### config.mk
export PLATFORM = ihp-sg13g2
export DESIGN_NAME = core_mem_rd_arbiter
export DESIGN_NICKNAME = d
export VERILOG_FILES = /design/src/rtl/core_mem_rd_arbiter.sv
export SDC_FILE = /design/constraint.sdc
export NUM_CORES = 1
export LEC_CHECK = 0
export BUFFER_PORTS_ARGS = -buffer_cell sg13g2_buf_2
export CORE_UTILIZATION = 32
export CTS_CLUSTER_DIAMETER = 100
export CTS_CLUSTER_SIZE = 8
export DETAILED_ROUTE_END_ITERATION = 12
export GPL_TIMING_DRIVEN = 0
export HOLD_SLACK_MARGIN = 0.15
export PLACE_DENSITY = 0.77
export SKIP_CTS_REPAIR_TIMING = 1
export SLEW_MARGIN = 10
export SYNTH_ARGS = -nofsm -noshare
export SYNTH_HDL_FRONTEND = slang
export SYNTH_HIERARCHICAL = 1
export SYNTH_SLANG_ARGS = --single-unit
export TNS_END_PERCENT = 1
### constraint.sdc
create_clock -name CLK -period 1.2 [get_ports CLK]
set_clock_uncertainty 0.05 [all_clocks]
set_input_delay 0.24 -clock CLK [delete_from_list [all_inputs] [get_ports CLK]]
set_output_delay 0.24 -clock CLK [all_outputs]
set_load 0.02 [all_outputs]
### src/rtl/core_mem_rd_arbiter.sv
// Two-master AXI-lite read arbiter (M0 = fetch, M1 = load) onto one memory read port.
// One transaction in flight; the grant is held from arbitration through the R handshake.

module core_mem_rd_arbiter_port #(
  parameter int AXI_DWIDTH = 32
) (
  input  logic                  gnt,
  input  logic                  in_addr,
  input  logic                  in_data,
  input  logic                  s_arready,
  input  logic                  s_rvalid,
  input  logic [AXI_DWIDTH-1:0] s_rdata,
  input  logic [1:0]            s_rresp,
  output logic                  arready,
  output logic                  rvalid,
  output logic [AXI_DWIDTH-1:0] rdata,
  output logic [1:0]            rresp
);
  assign arready = in_addr & gnt & s_arready;
  assign rvalid  = in_data & gnt & s_rvalid;
  assign rdata   = s_rdata;
  assign rresp   = s_rresp;
endmodule

module core_mem_rd_arbiter #(
  parameter int AXI_AWIDTH = 4,
  parameter int AXI_DWIDTH = 32,
  parameter int ARB_RR     = 0,
  parameter int MAX_WAIT   = 4
) (
  input  logic                  CLK,
  input  logic                  NRST,
  input  logic [AXI_AWIDTH-1:0] M0_ARADDR,
  input  logic                  M0_ARVALID,
  output logic                  M0_ARREADY,
  output logic [AXI_DWIDTH-1:0] M0_RDATA,
  output logic [1:0]            M0_RRESP,
  output logic                  M0_RVALID,
  input  logic                  M0_RREADY,
  input  logic [AXI_AWIDTH-1:0] M1_ARADDR,
  input  logic                  M1_ARVALID,
  output logic                  M1_ARREADY,
  output logic [AXI_DWIDTH-1:0] M1_RDATA,
  output logic [1:0]            M1_RRESP,
  output logic                  M1_RVALID,
  input  logic                  M1_RREADY,
  output logic [AXI_AWIDTH-1:0] S_ARADDR,
  output logic                  S_ARVALID,
  input  logic                  S_ARREADY,
  input  logic [AXI_DWIDTH-1:0] S_RDATA,
  input  logic [1:0]            S_RRESP,
  input  logic                  S_RVALID,
  output logic                  S_RREADY,
  output logic [1:0]            GNT
);
  localparam int NM = 2;

  typedef enum logic [1:0] {
    ST_IDLE = 2'd0,
    ST_ADDR = 2'd1,
    ST_DATA = 2'd2
  } state_t;

  state_t     state, state_nx;
  logic [1:0] gnt_q;
  logic [3:0] wait_q;
  logic       last_q;   // 1: M1 was granted last
  logic       win_m1;
  logic       win_arvalid;
  logic       win_rready;
  logic       in_addr;
  logic       in_data;

  logic [NM-1:0]                 arvalid;
  logic [NM-1:0]                 rready;
  logic [NM-1:0]                 arready;
  logic [NM-1:0]                 rvalid;
  logic [NM-1:0][AXI_DWIDTH-1:0] rdata;
  logic [NM-1:0][1:0]            rresp;

  assign arvalid = {M1_ARVALID, M0_ARVALID};
  assign rready  = {M1_RREADY, M0_RREADY};

  assign win_arvalid = |(gnt_q & arvalid);
  assign win_rready  = |(gnt_q & rready);

  // Winner selection; only consumed in IDLE when at least one master requests.
  always_comb begin
    win_m1 = 1'b0;
    if (ARB_RR != 0) begin
      if (M0_ARVALID && M1_ARVALID) win_m1 = ~last_q;
      else                          win_m1 = M1_ARVALID;
    end else begin
      if (M0_ARVALID && (wait_q == 4'(MAX_WAIT))) win_m1 = 1'b0;
      else                                         win_m1 = M1_ARVALID;
    end
  end

  always_ff @(posedge CLK) begin
    if (!NRST) state <= ST_IDLE;
    else       state <= state_nx;
  end

  always_comb begin
    state_nx = state;
    case (state)
      ST_IDLE: if (|arvalid) state_nx = ST_ADDR;
      ST_ADDR: begin
        if (!win_arvalid)   state_nx = ST_IDLE;
        else if (S_ARREADY) state_nx = ST_DATA;
      end
      ST_DATA: if (S_RVALID && win_rready) state_nx = ST_IDLE;
      default: state_nx = ST_IDLE;
    endcase
  end

  // Qualifiers are forced low while NRST is asserted so the reset cycle is quiet.
  always_comb begin
    in_addr = 1'b0;
    in_data = 1'b0;
    if (NRST) begin
      case (state)
        ST_ADDR: in_addr = 1'b1;
        ST_DATA: in_data = 1'b1;
        default: ;
      endcase
    end
  end

  always_ff @(posedge CLK) begin
    if (!NRST) begin
      gnt_q  <= 2'b00;
      wait_q <= 4'd0;
      last_q <= 1'b1;
    end else begin
      case (state)
        ST_IDLE: begin
          if (|arvalid) begin
            gnt_q  <= win_m1 ? 2'b10 : 2'b01;
            last_q <= win_m1;
            if (!win_m1)                    wait_q <= 4'd0;
            else if (M0_ARVALID && wait_q != 4'hf) wait_q <= wait_q + 4'd1;
          end
        end
        ST_ADDR: if (!win_arvalid) gnt_q <= 2'b00;
        ST_DATA: if (S_RVALID && win_rready) gnt_q <= 2'b00;
        default: gnt_q <= 2'b00;
      endcase
    end
  end

  assign GNT       = gnt_q;
  assign S_ARADDR  = gnt_q[1] ? M1_ARADDR : M0_ARADDR;
  assign S_ARVALID = in_addr & win_arvalid;
  assign S_RREADY  = in_data & win_rready;

  for (genvar g = 0; g < NM; g++) begin : g_port
    core_mem_rd_arbiter_port #(.AXI_DWIDTH(AXI_DWIDTH)) u_port (
      .gnt       (gnt_q[g]),
      .in_addr   (in_addr),
      .in_data   (in_data),
      .s_arready (S_ARREADY),
      .s_rvalid  (S_RVALID),
      .s_rdata   (S_RDATA),
      .s_rresp   (S_RRESP),
      .arready   (arready[g]),
      .rvalid    (rvalid[g]),
      .rdata     (rdata[g]),
      .rresp     (rresp[g])
    );
  end

  assign M0_ARREADY = arready[0];
  assign M0_RVALID  = rvalid[0];
  assign M0_RDATA   = rdata[0];
  assign M0_RRESP   = rresp[0];
  assign M1_ARREADY = arready[1];
  assign M1_RVALID  = rvalid[1];
  assign M1_RDATA   = rdata[1];
  assign M1_RRESP   = rresp[1];

endmodule

# Yosys cells after proc, flatten, opt, wreduce, memory -nomap -nowiden
# Index checks and enable logic that the tools add are counted.
[classes] addsub=1 n_eq_ne=9 muxes=17 bitwise_logic=12 reduce_logical=10
[op_table] operator="$mux 2" n=7
[op_table] operator="$mux 4" n=3
[op_table] operator="$pmux 2 s3" n=2
[op_table] operator="$and 1x1->1" n=10
[op_table] operator="$reduce_and 3->1" n=3
[op_table] operator="$ne 2x2->1 const B" n=3
[op_table] operator="$reduce_or 2->1" n=3
[op_table] operator="$mux 1" n=5
[op_table] operator="$add 4x1->4 const B" n=1
[op_table] operator="$and 2x2->2" n=2
[op_table] operator="$eq 4x3->1 const B" n=1
[op_table] operator="$ne 4x4->1 const B" n=1
[op_table] operator="$logic_and 1x1->1" n=3
[op_table] operator="$ne 3x3->1 const B" n=1
[op_table] operator="$eq 2x1->1 const B" n=1
[op_table] operator="$eq 2x2->1 const B" n=1
[op_table] operator="$logic_not 2->1" n=1
[op_table] operator="$ne 2x1->1 const B" n=1
[word_totals] regBits=8 in_bits=50 out_inout_bits=80 wordCells=52

# Depth between registers and ports, before layout
# Gate-level depths: netlist of run 1.
[logic_depth] ltp_word=6 mapped_depth=5 mapped_depth_nobuf=4

# Cells and area by module
# Netlist of run 1, hierarchy kept.
[by_module_without_submodules] mod="core_mem_rd_arbiter" n_inst=1 cells_each=70 area_each_um2=1014.1 seq_area_each_um2=391.9
[by_module_without_submodules] mod="core_mem_rd_arbiter_port" n_inst=2 cells_each=36 area_each_um2=272.2 seq_area_each_um2=0.0

# Worst setup path after synthesis of run 1
# OpenSTA, ideal clock, no wires.
[synth_timing] kind="register -> register" from="register gnt_q[1] (netlist: GNT[1])" to="register gnt_q[0] (netlist: GNT[0])" setup_time_ps=122 arrival_ps=841 required_ps=1028 path_slack_ps=187 path_stages_with_launch=6 n_path_buf=1 synth_period_minus_slack_ps=1013 path_cell_list="dfrbpq_1 buf_8 a22oi_1 nand3b_1 a21oi_2 mux2_1"
[synth_between] elab_chain_len=5 word_cells_on_any_way=8 cone_classes="2 x eq/ne; 2 x bitwise; 4 x reduce/logical"
[synth_lines] element="start: declaration" line_no="65" rtl="logic [1:0] gnt_q;"
[synth_lines] element="start signal: assignment" line_no="139" rtl="gnt_q <= win_m1 ? 2'b10 : 2'b01;"
[synth_lines] element="$and 2x2->2" line_no="85" rtl="assign win_rready = |(gnt_q & rready);"
[synth_lines] element="$reduce_or 2->1" line_no="85"
[synth_lines] element="$logic_and 1x1->1" line_no="146" rtl="ST_DATA: if (S_RVALID && win_rready) gnt_q <= 2'b00;"
[synth_lines] element="$ne 2x2->1 (no line)"
[synth_lines] element="$reduce_and 3->1 (no line) (*)"
# Mark *: on every way between the ends. The rest lies on a longest branch, timed or not.
# A chain may end at the register's enable or synchronous reset.

# Worst setup path in the final report of run 1
[layout_timing] from="register state[0]" to="output S_ARVALID"
[layout_between] elab_chain_len=4
[layout_lines] element="start: declaration" line_no="64" rtl="state_t state, state_nx;"
[layout_lines] element="start signal: assignment" line_no="101" rtl="else state <= state_nx;"
[layout_lines] element="$eq 2x1->1" line_no="122" rtl="case (state)"
[layout_lines] element="$mux 1" line_no="122"
[layout_lines] element="$mux 1" line_no="121" rtl="if (NRST) begin"
[layout_lines] element="$and 1x1->1" line_no="154" rtl="assign S_ARVALID = in_addr & win_arvalid;"
[layout_lines] element="end: declaration" line_no="48" rtl="output logic S_ARVALID,"
# Every way passes these cells.

==> impl_metrics.env, run 1 <==
export IMPL_status="finished clean"
export IMPL_yosysWarningCount=5
export IMPL_period_share_pct=92.6
export IMPL_p_seq_share_pct=47.3
export IMPL_netlist_top_cells_area="buf_1 (32%), dfrbpq_1 (25%), mux2_2 (5.1%)"
export IMPL_startpoint_type="register"
export IMPL_fin_util_pct=54.0
export IMPL_cts_root_buf="buf_2"
export IMPL_clkSinkCount=8
export IMPL_fp_dieH_um=105
export IMPL_cellLeakagePower_nw=152
export IMPL_r2r_cells=5
export IMPL_path_max_fanout=6
export IMPL_path_clk_slew_ns=0.05
export IMPL_grt_first_pass_wirelength_mm=7.37
export IMPL_grt_usage_pct=6.22
export IMPL_area_growth_syn_to_layout_pct=62.9
export IMPL_wl_per_cell_um=20.6
export IMPL_h_tree_depth=1
export IMPL_cts_buffers=3
export IMPL_grt_max_degree=9
export IMPL_start_util_pct=33.1
export IMPL_synth_top_area_share_pct=32.1
export IMPL_switching_share_pct=29.1
export IMPL_cp_end_kind="primary output"
export IMPL_power_density_mw_per_mm2=324
export IMPL_port_buffers=95
export IMPL_core_mm2=0.00470
export IMPL_fin_cells=251
export IMPL_peakVddDrop_mv=3.53
export IMPL_comb_power_share_pct=39.7
export IMPL_n_antenna_cell=0
export IMPL_fin_hold_ws_ns=0.230
export IMPL_drv_cap=0
export IMPL_tap_cells=0
export IMPL_hold_path_startpoint="M1_ARVALID"
export IMPL_overflow=0
export IMPL_dp_hpwl_mm=4.74
export IMPL_power_switching_w=0.000239
export IMPL_criticalPathCategory="register to primary output"
export IMPL_rrSetupSlack_ns=0.18
export IMPL_cts_buffer_depth=2
export IMPL_worstMarginPinSlew_ns=0.172
export IMPL_yosys_area_top_type="buf_1"
export IMPL_synth_cell_type_count=25
export IMPL_synth_area_mm2=0.00156
export IMPL_die_w_um=105
export IMPL_first_iter_violations=34
export IMPL_finalSetupViolations=0
export IMPL_synth_cells=142
export IMPL_synth_seq_area_share_pct=25.1
export IMPL_rsz0062_at_grt="yes"
export IMPL_wl_mm=5.17
export IMPL_rows=18
export IMPL_slew_violations=0
export IMPL_slew_headroom_pct=93.1
export IMPL_reg2reg_from="GNT[1]"
export IMPL_globalplace_congestion=0.605
export IMPL_vias=1057
export IMPL_finish_net_count=303
export IMPL_p_int_w=0.000582
export IMPL_viasPerCell=4.21
export IMPL_min_path_cells=3
export IMPL_dr_pass1_iters=4
export IMPL_holdPathEnd="GNT[1]"
export IMPL_n_fill_cell=281
export IMPL_first_global_vias=1086
export IMPL_pin_count=130
export IMPL_synth_seq_cells=8
export IMPL_die_area_mm2=0.0110
export IMPL_ant_nets=0
export IMPL_dp_cells=245
export IMPL_fin_crit_ns=1.11
export IMPL_worstReg2RegEnd="GNT[0]"
export IMPL_drc=0
export IMPL_cts_tree="done"
export IMPL_hp_class="input port to register"
export IMPL_drv_fanout=0
export IMPL_clock_fmax_ghz=0.899
export IMPL_clk_latency_ns=0.16
export IMPL_antenna_found_initial=0
export IMPL_synth_avg_cell_area_um2=11.0
export IMPL_hold_viol=0
export IMPL_cp_arrival_ns=0.82
export IMPL_crit_required_ns=0.91
export IMPL_drive_above_1_share_pct=43.0
export IMPL_clock_power_share_pct=12.9
==> flip-flops by register name, indices dropped and copies added, names as in the netlist <==
register	count
wait_q	4
GNT	2
state	2
==> worst max-delay path, cell delays in order (launching register included) <==
cell	delay, ns
dfrbpq_2	0.21
nor2b_1	0.12
nor2b_2	0.14
and2_1	0.10
buf_2	0.10
==> Yosys cell counts <==
library cell	n
tiehi	1
nand2_1	4
nand3_1	2
or2_1	2
nor2b_2	1
nor4_1	2
nor2_1	6
a21oi_2	1
buf_8	1
mux2_2	4
nand2b_1	1
nor2b_1	3
o21ai_1	6
nand3b_1	1
a22oi_1	3
inv_1	5
and2_1	3
nor3_1	3
buf_1	69
a21oi_1	8
dfrbpq_1	8
and3_1	5
nand4_1	1
mux2_1	1
a221oi_1	1
==> worst max path at each step <==
stage                     startpoint         to  depth (start not counted)
after floorplan               GNT[1]     GNT[0]                          5
after global placement          NRST  M0_RVALID                          5
after detailed placement        NRST  M0_RVALID                          5
after CTS                     GNT[1]  S_ARVALID                          5
after global routing          GNT[1]  S_ARVALID                          5
final                       state[0]  S_ARVALID                          4
==> final cells by class <==
type | instances | area (um2) | area share, %
Tie cell | 8 | 58.1 | 2.29
Buffer | 70 | 524 | 20.7
Sequential cell | 8 | 396 | 15.6
Inverter | 5 | 27.2 | 1.07
Multi-Input combinational cell | 58 | 615 | 24.2
Clock buffer | 3 | 27.2 | 1.07
Timing Repair Buffer | 99 | 891 | 35.1
==> power groups by stage <==
| stage | Combinational, W | Sequential, W | Clock, W |
|---|---|---|---|
| 3_3_place_gp | 0.000322 | 0.000392 | 0 |
| 4_1_cts | 0.000327 | 0.000386 | 0.000111 |
| 2_1_floorplan | 0.000193 | 0.000392 | 0 |
| 3_5_place_dp | 0.000326 | 0.000392 | 0 |
| 5_1_grt | 0.000352 | 0.000390 | 0.000128 |
| 6_report | 0.000326 | 0.000389 | 0.000106 |
==> logic make-up after synthesis <==
group	after synthesis	share of synthesized area, %
buffers and inverters	75	35.4
muxes	5	6.29
AOI/OAI and AO/OA	19	12.1
DFF	8	25.1
other	1	0.466
and+or+nand+nor	34	20.6
==> routing by layer <==
layer	track usage (%)	vias to the layer above	wire, um
Metal1	-	616	-
Metal2	14.3	423	2590
Metal3	11.0	18	2510
Metal4	0	0	65
Metal5	0	-	0
==> cells in the final DEF, fill, tap and decap left out, types with 2 or more instances in the layout <==
cell / netlist / final
a21oi_1: 8 / 8
a22oi_1: 3 / 3
and2_1: 3 / 3
and3_1: 5 / 5
buf_1: 69 / 73
buf_2: 0 / 98
dfrbpq_1: 8 / 6
dfrbpq_2: 0 / 2
inv_1: 5 / 5
mux2_2: 4 / 4
nand2_1: 4 / 4
nand3_1: 2 / 2
nor2_1: 6 / 6
nor2b_1: 3 / 3
nor3_1: 3 / 2
nor4_1: 2 / 2
o21ai_1: 6 / 6
or2_1: 2 / 2
tiehi: 1 / 8
==> through the flow <==
| step | setup slack (ns) | power (W) | instance area (um2) | setup TNS (ns) |
|---|---|---|---|---|
| 2_1_floorplan | 0.187 | 0.000585 | 1610 | 0 |
| 3_3_place_gp | 0.0822 | 0.000714 | 2470 | 0 |
| 3_5_place_dp | 0.0666 | 0.000718 | 2480 | 0 |
| 4_1_cts | 0.00665 | 0.000825 | 2510 | 0 |
| 5_1_grt | -0.00715 | 0.000870 | 2540 | -0.00715 |
| 6_report | 0.0882 | 0.000821 | 2540 | 0 |
No activity file was read; power rests on OpenSTA's default activity.
==> run 2, diff against run 1 <==
==> constraint.sdc (replaced) <==
create_clock -name CLK -period 1.2 [get_ports CLK]
set_clock_uncertainty 0.05 [all_clocks]
set_input_delay 0 -clock CLK [delete_from_list [all_inputs] [get_ports CLK]]
set_output_delay 0 -clock CLK [all_outputs]
set_load 0.02 [all_outputs]
==> run 2 against run 1 <==
Against the previous run: clock power hardly changed; sequential share of layout area fell by 3.1 points; flip-flop and latch count unchanged; die area unchanged; via count is 20% higher; sequential power hardly changed; maximum frequency increased by 3.7%; combinational power rose by 27%.
==> impl_metrics.env, run 2 (synthesis gave the netlist of run 1 again) <==
export IMPL_cts_root_buf="buf_2"
export IMPL_cp_arrival_ns=1.07
export IMPL_n_fill_cell=229
export IMPL_clock_fmax_ghz=0.933
export IMPL_hp_class="input port to primary output"
export IMPL_rsz0062_at_grt="no"
export IMPL_path_max_fanout=7
export IMPL_crit_required_ns=1.20
export IMPL_fp_dieH_um=105
export IMPL_multi_input_area_um2=608
export IMPL_period_share_pct=89.3
export IMPL_setup_tns_ns=0
export IMPL_grt_max_degree=9
export IMPL_wl_per_cell_um=21.9
export IMPL_h_tree_depth=1
export IMPL_drive_above_1_share_pct=36.6
export IMPL_vias=1271
export IMPL_viasPerCell=4.43
export IMPL_drc=0
export IMPL_cellLeakagePower_nw=129
export IMPL_dp_slack_ns=0.151
export IMPL_die_w_um=105
export IMPL_first_iter_violations=59
export IMPL_top_register="wait_q"
export IMPL_first_global_vias=1086
export IMPL_drv_cap=0
export IMPL_dr_pass1_iters=4
export IMPL_cts_tree="done"
export IMPL_startpoint_type="register"
export IMPL_clk_latency_ns=0.16
export IMPL_antenna_found_initial=0
export IMPL_port_buffers=95
export IMPL_finalSetupViolations=0
export IMPL_hold_viol=0
export IMPL_tap_cells=0
export IMPL_overflow=0
export IMPL_peakVddDrop_mv=3.74
export IMPL_pin_count=130
export IMPL_layout_common_cells="buf_2 (98), buf_1 (70), dlygate4sd3_1 (39)"
export IMPL_clkSinkCount=8
export IMPL_status="finished clean"
export IMPL_area_growth_syn_to_layout_pct=102
export IMPL_cp_end_kind="register"
export IMPL_min_path_cells=3
export IMPL_cts_buffers=3
export IMPL_drv_fanout=0
export IMPL_power_density_mw_per_mm2=288
export IMPL_final_common_cell="buf_2"
export IMPL_dp_hpwl_mm=4.74
export IMPL_n_antenna_cell=0
export IMPL_cts_buffer_depth=2
export IMPL_r2r_cells=5
export IMPL_globalplace_congestion=0.605
export IMPL_slew_headroom_pct=92.9
export IMPL_slew_violations=0
export IMPL_rows=18
export IMPL_core_mm2=0.00470
export IMPL_wl_mm=6.28
export IMPL_finish_net_count=339
export IMPL_path_clk_slew_ns=0.05
export IMPL_die_area_mm2=0.0110
export IMPL_ant_nets=0
export IMPL_start_util_pct=33.1
export IMPL_criticalPathCategory="register to register"
export IMPL_grt_first_pass_wirelength_mm=7.37
export IMPL_worstMarginPinSlew_ns=0.177
export IMPL_fin_crit_ns=1.07
export IMPL_grt_usage_pct=6.22
export IMPL_worst_slack_ns=0.128
export IMPL_layout_area_seq_um2=392
export IMPL_largest_register_ffs=4
==> run 2: per-layer routing <==
metal   global-route usage, %  share of wire (%)  routed length, um
Metal5                      0                  0                  0
Metal3                   11.0                 46               2880
Metal4                      0                2.9                180
Metal2                   14.3                 51               3210
==> run 2: report_power, final <==
| group | internal, W | switching, W |
|---|---|---|
| sequential | 0.000377 | 0.00000932 |
| combinational | 0.000220 | 0.000193 |
| clock | 0.0000494 | 0.0000577 |
==> run 2: critical path: stages, from the launching register on <==
cell	delay (ns)
dfrbpq_1	0.24
buf_8	0.11
a22oi_1	0.07
nand3b_1	0.20
a21oi_2	0.12
mux2_1	0.17
==> run 2: area by class of cell <==
class	count	area share, %
Timing Repair Buffer	135	47.9
Multi-Input combinational cell	58	19.3
Buffer	70	16.7
Sequential cell	8	12.5
Tie cell	8	1.85
Clock buffer	3	0.866
Inverter	5	0.866
==> run 2: path summary, 6_finish.rpt <==
check	to	slack, ns	startpoint
max reg2reg	GNT[0]	0.13	GNT[1]
min	S_ARADDR[1]	0.18	M1_ARADDR[1]
min reg2reg	wait_q[1]	0.29	wait_q[1]
max	GNT[0]	0.13	GNT[1]
==> run 2: per-stage QoR <==
stage / cell area [um2] / power (W) / hold slack [ns] / cells / util, %
5_1_grt: 3140 / 0.000958 / 0.190 / 287 / 66.8
2_1_floorplan: 1610 / 0.000585 / 0.0414 / 149 / -
6_report: 3140 / 0.000906 / 0.184 / 287 / 66.8
3_5_place_dp: 2480 / 0.000718 / 0.0892 / 245 / 52.7
3_3_place_gp: 2470 / 0.000714 / 0.0890 / 244 / 52.5
4_1_cts: 2510 / 0.000825 / -0.0185 / 248 / 53.3
==> run 3, diff against run 2 <==
SETUP_SLACK_MARGIN = 0.5   (was default)
==> run 3 against run 2 <==
Against the previous run: non-clock buffer count is 4 higher; wire length rose by 1.9%; global-route usage increased by 0.24 points; via count shrank 1.9%; sequential share of layout area rose by 0.072 points; maximum frequency up 12%; setup slack improved by 0.12 ns; register-to-register slack gained 0.12 ns; sequential power hardly changed; count of clock-buffer cells in the layout is 1 higher; worst hold slack lost 0.17 ns; largest cell class unchanged; largest power group unchanged.
==> impl_metrics.env, run 3 (synthesis gave the netlist of run 1 again) <==
export IMPL_dp_slack_ns=0.220
export IMPL_finalSetupViolations=0
export IMPL_status="finished clean"
export IMPL_hold_viol=0
export IMPL_core_mm2=0.00470
export IMPL_rsz0062_at_grt="yes"
export IMPL_rrSetupSlack_ns=0.24
export IMPL_ant_nets=0
export IMPL_hold_path_startpoint="M1_ARVALID"
export IMPL_tap_cells=0
export IMPL_drv_fanout=0
export IMPL_fin_area_mm2=0.00317
export IMPL_grt_first_pass_wirelength_mm=7.71
export IMPL_largest_register_ffs=4
export IMPL_clk_latency_ns=0.16
export IMPL_crit_required_ns=1.20
export IMPL_drive_above_1_share_pct=37.7
export IMPL_n_antenna_cell=0
export IMPL_grt_usage_pct=6.46
export IMPL_reg2reg_from="GNT[1]"
export IMPL_port_buffers=95
export IMPL_grt_max_degree=9
export IMPL_worstReg2RegEnd="GNT[0]"
export IMPL_drc=0
export IMPL_fin_crit_ns=0.955
export IMPL_die_area_mm2=0.0110
export IMPL_pin_count=130
export IMPL_dpl_instance_area_mm2=0.00248
export IMPL_rows=18
export IMPL_wl_per_cell_um=21.9
export IMPL_finish_net_count=343
export IMPL_path_max_fanout=4
export IMPL_hp_class="input port to register"
export IMPL_wl_mm=6.39
export IMPL_clkSinkCount=8
export IMPL_peakVddDrop_mv=3.74
export IMPL_min_path_cells=3
export IMPL_cts_tree="done"
export IMPL_startpoint_type="register"
export IMPL_cts_buffer_depth=2
export IMPL_slew_violations=0
export IMPL_vias=1247
export IMPL_viasPerCell=4.27
export IMPL_cp_endpoint="GNT[0]"
export IMPL_clock_fmax_ghz=1.05
export IMPL_setup_tns_ns=0
export IMPL_final_common_cell="buf_2"
export IMPL_cp_arrival_ns=0.95
export IMPL_r2r_cells=5
export IMPL_start_util_pct=33.1
export IMPL_worstMarginPinSlew_ns=0.196
export IMPL_die_w_um=105
export IMPL_slew_headroom_pct=92.2
export IMPL_area_growth_syn_to_layout_pct=103
export IMPL_crit_start="GNT[1]"
export IMPL_antenna_found_initial=0
export IMPL_n_fill_cell=230
export IMPL_path_clk_slew_ns=0.05
export IMPL_globalplace_congestion=0.613
export IMPL_overflow=0
export IMPL_first_global_vias=1146
export IMPL_dr_pass1_iters=4
export IMPL_first_iter_violations=56
export IMPL_period_share_pct=79.6
export IMPL_h_tree_depth=1
export IMPL_criticalPathCategory="register to register"
export IMPL_cts_root_buf="buf_2"
export IMPL_top_register="wait_q"
export IMPL_cts_buffers=3
export IMPL_cp_end_kind="register"
export IMPL_cellLeakagePower_nw=129
export IMPL_fp_dieH_um=105
export IMPL_worst_slack_ns=0.245
export IMPL_dp_hpwl_mm=4.74
export IMPL_drv_cap=0
export IMPL_power_density_mw_per_mm2=292
export IMPL_layout_common_cells="buf_2 (98), buf_1 (78), dlygate4sd3_1 (36), tiehi (8), a21oi_1 (8)"
-- run 3: report_power, final --
part | internal [W] | switching [W] | total, W
clock | 0.0000588 | 0.0000621 | 0.000121
combinational | 0.000220 | 0.000198 | 0.000418
sequential | 0.000379 | 0.00000788 | 0.000387
total | 0.000658 | 0.000268 | 0.000926
-- run 3: metrics by stage --
stage	std cells	util [%]	power [W]	hold WS, ns
final	292	67.4	0.000926	0.0168
after global routing	292	67.4	0.000976	0.0141
after CTS	249	53.5	0.000841	0.0122
after detailed placement	245	52.7	0.000720	0.0894
after global placement	244	52.6	0.000714	0.0889
after floorplan	149	-	0.000586	0.0414
-- run 3: worst min path at each step --
stage,endpoint,slack [ns]
floorplan,M0_RDATA[0],0.04
global placement,M1_RDATA[0],0.09
detailed placement,M0_RDATA[23],0.09
CTS,state[1],0.01
global route,GNT[1],0.01
finish,GNT[1],0.02
-- run 3: metal layers --
metal   global-route usage (%)  wire [um]  up-vias
Metal1                       -          -      698
Metal2                    14.6       3300      535
Metal3                    11.6       3030       14
Metal4                       0         60        0
Metal5                       0          0        -
-- run 3: area by class of cell --
| type | instances | area (um2) | area share, % |
|---|---|---|---|
| Timing Repair Buffer | 139 | 1510 | 47.6 |
| Multi-Input combinational cell | 58 | 619 | 19.5 |
| Buffer | 70 | 524 | 16.6 |
| Sequential cell | 8 | 397 | 12.5 |
| Tie cell | 8 | 58.1 | 1.83 |
| Clock buffer | 4 | 34.5 | 1.09 |
| Inverter | 5 | 27.2 | 0.859 |
-- run 3: worst max-delay path, stage by stage (launching register included) --
cell and delay [ns]:
dfrbpq_2 0.20, buf_8 0.07, a22oi_1 0.07, nand3b_1 0.17, a21oi_2 0.12, mux2_1 0.17
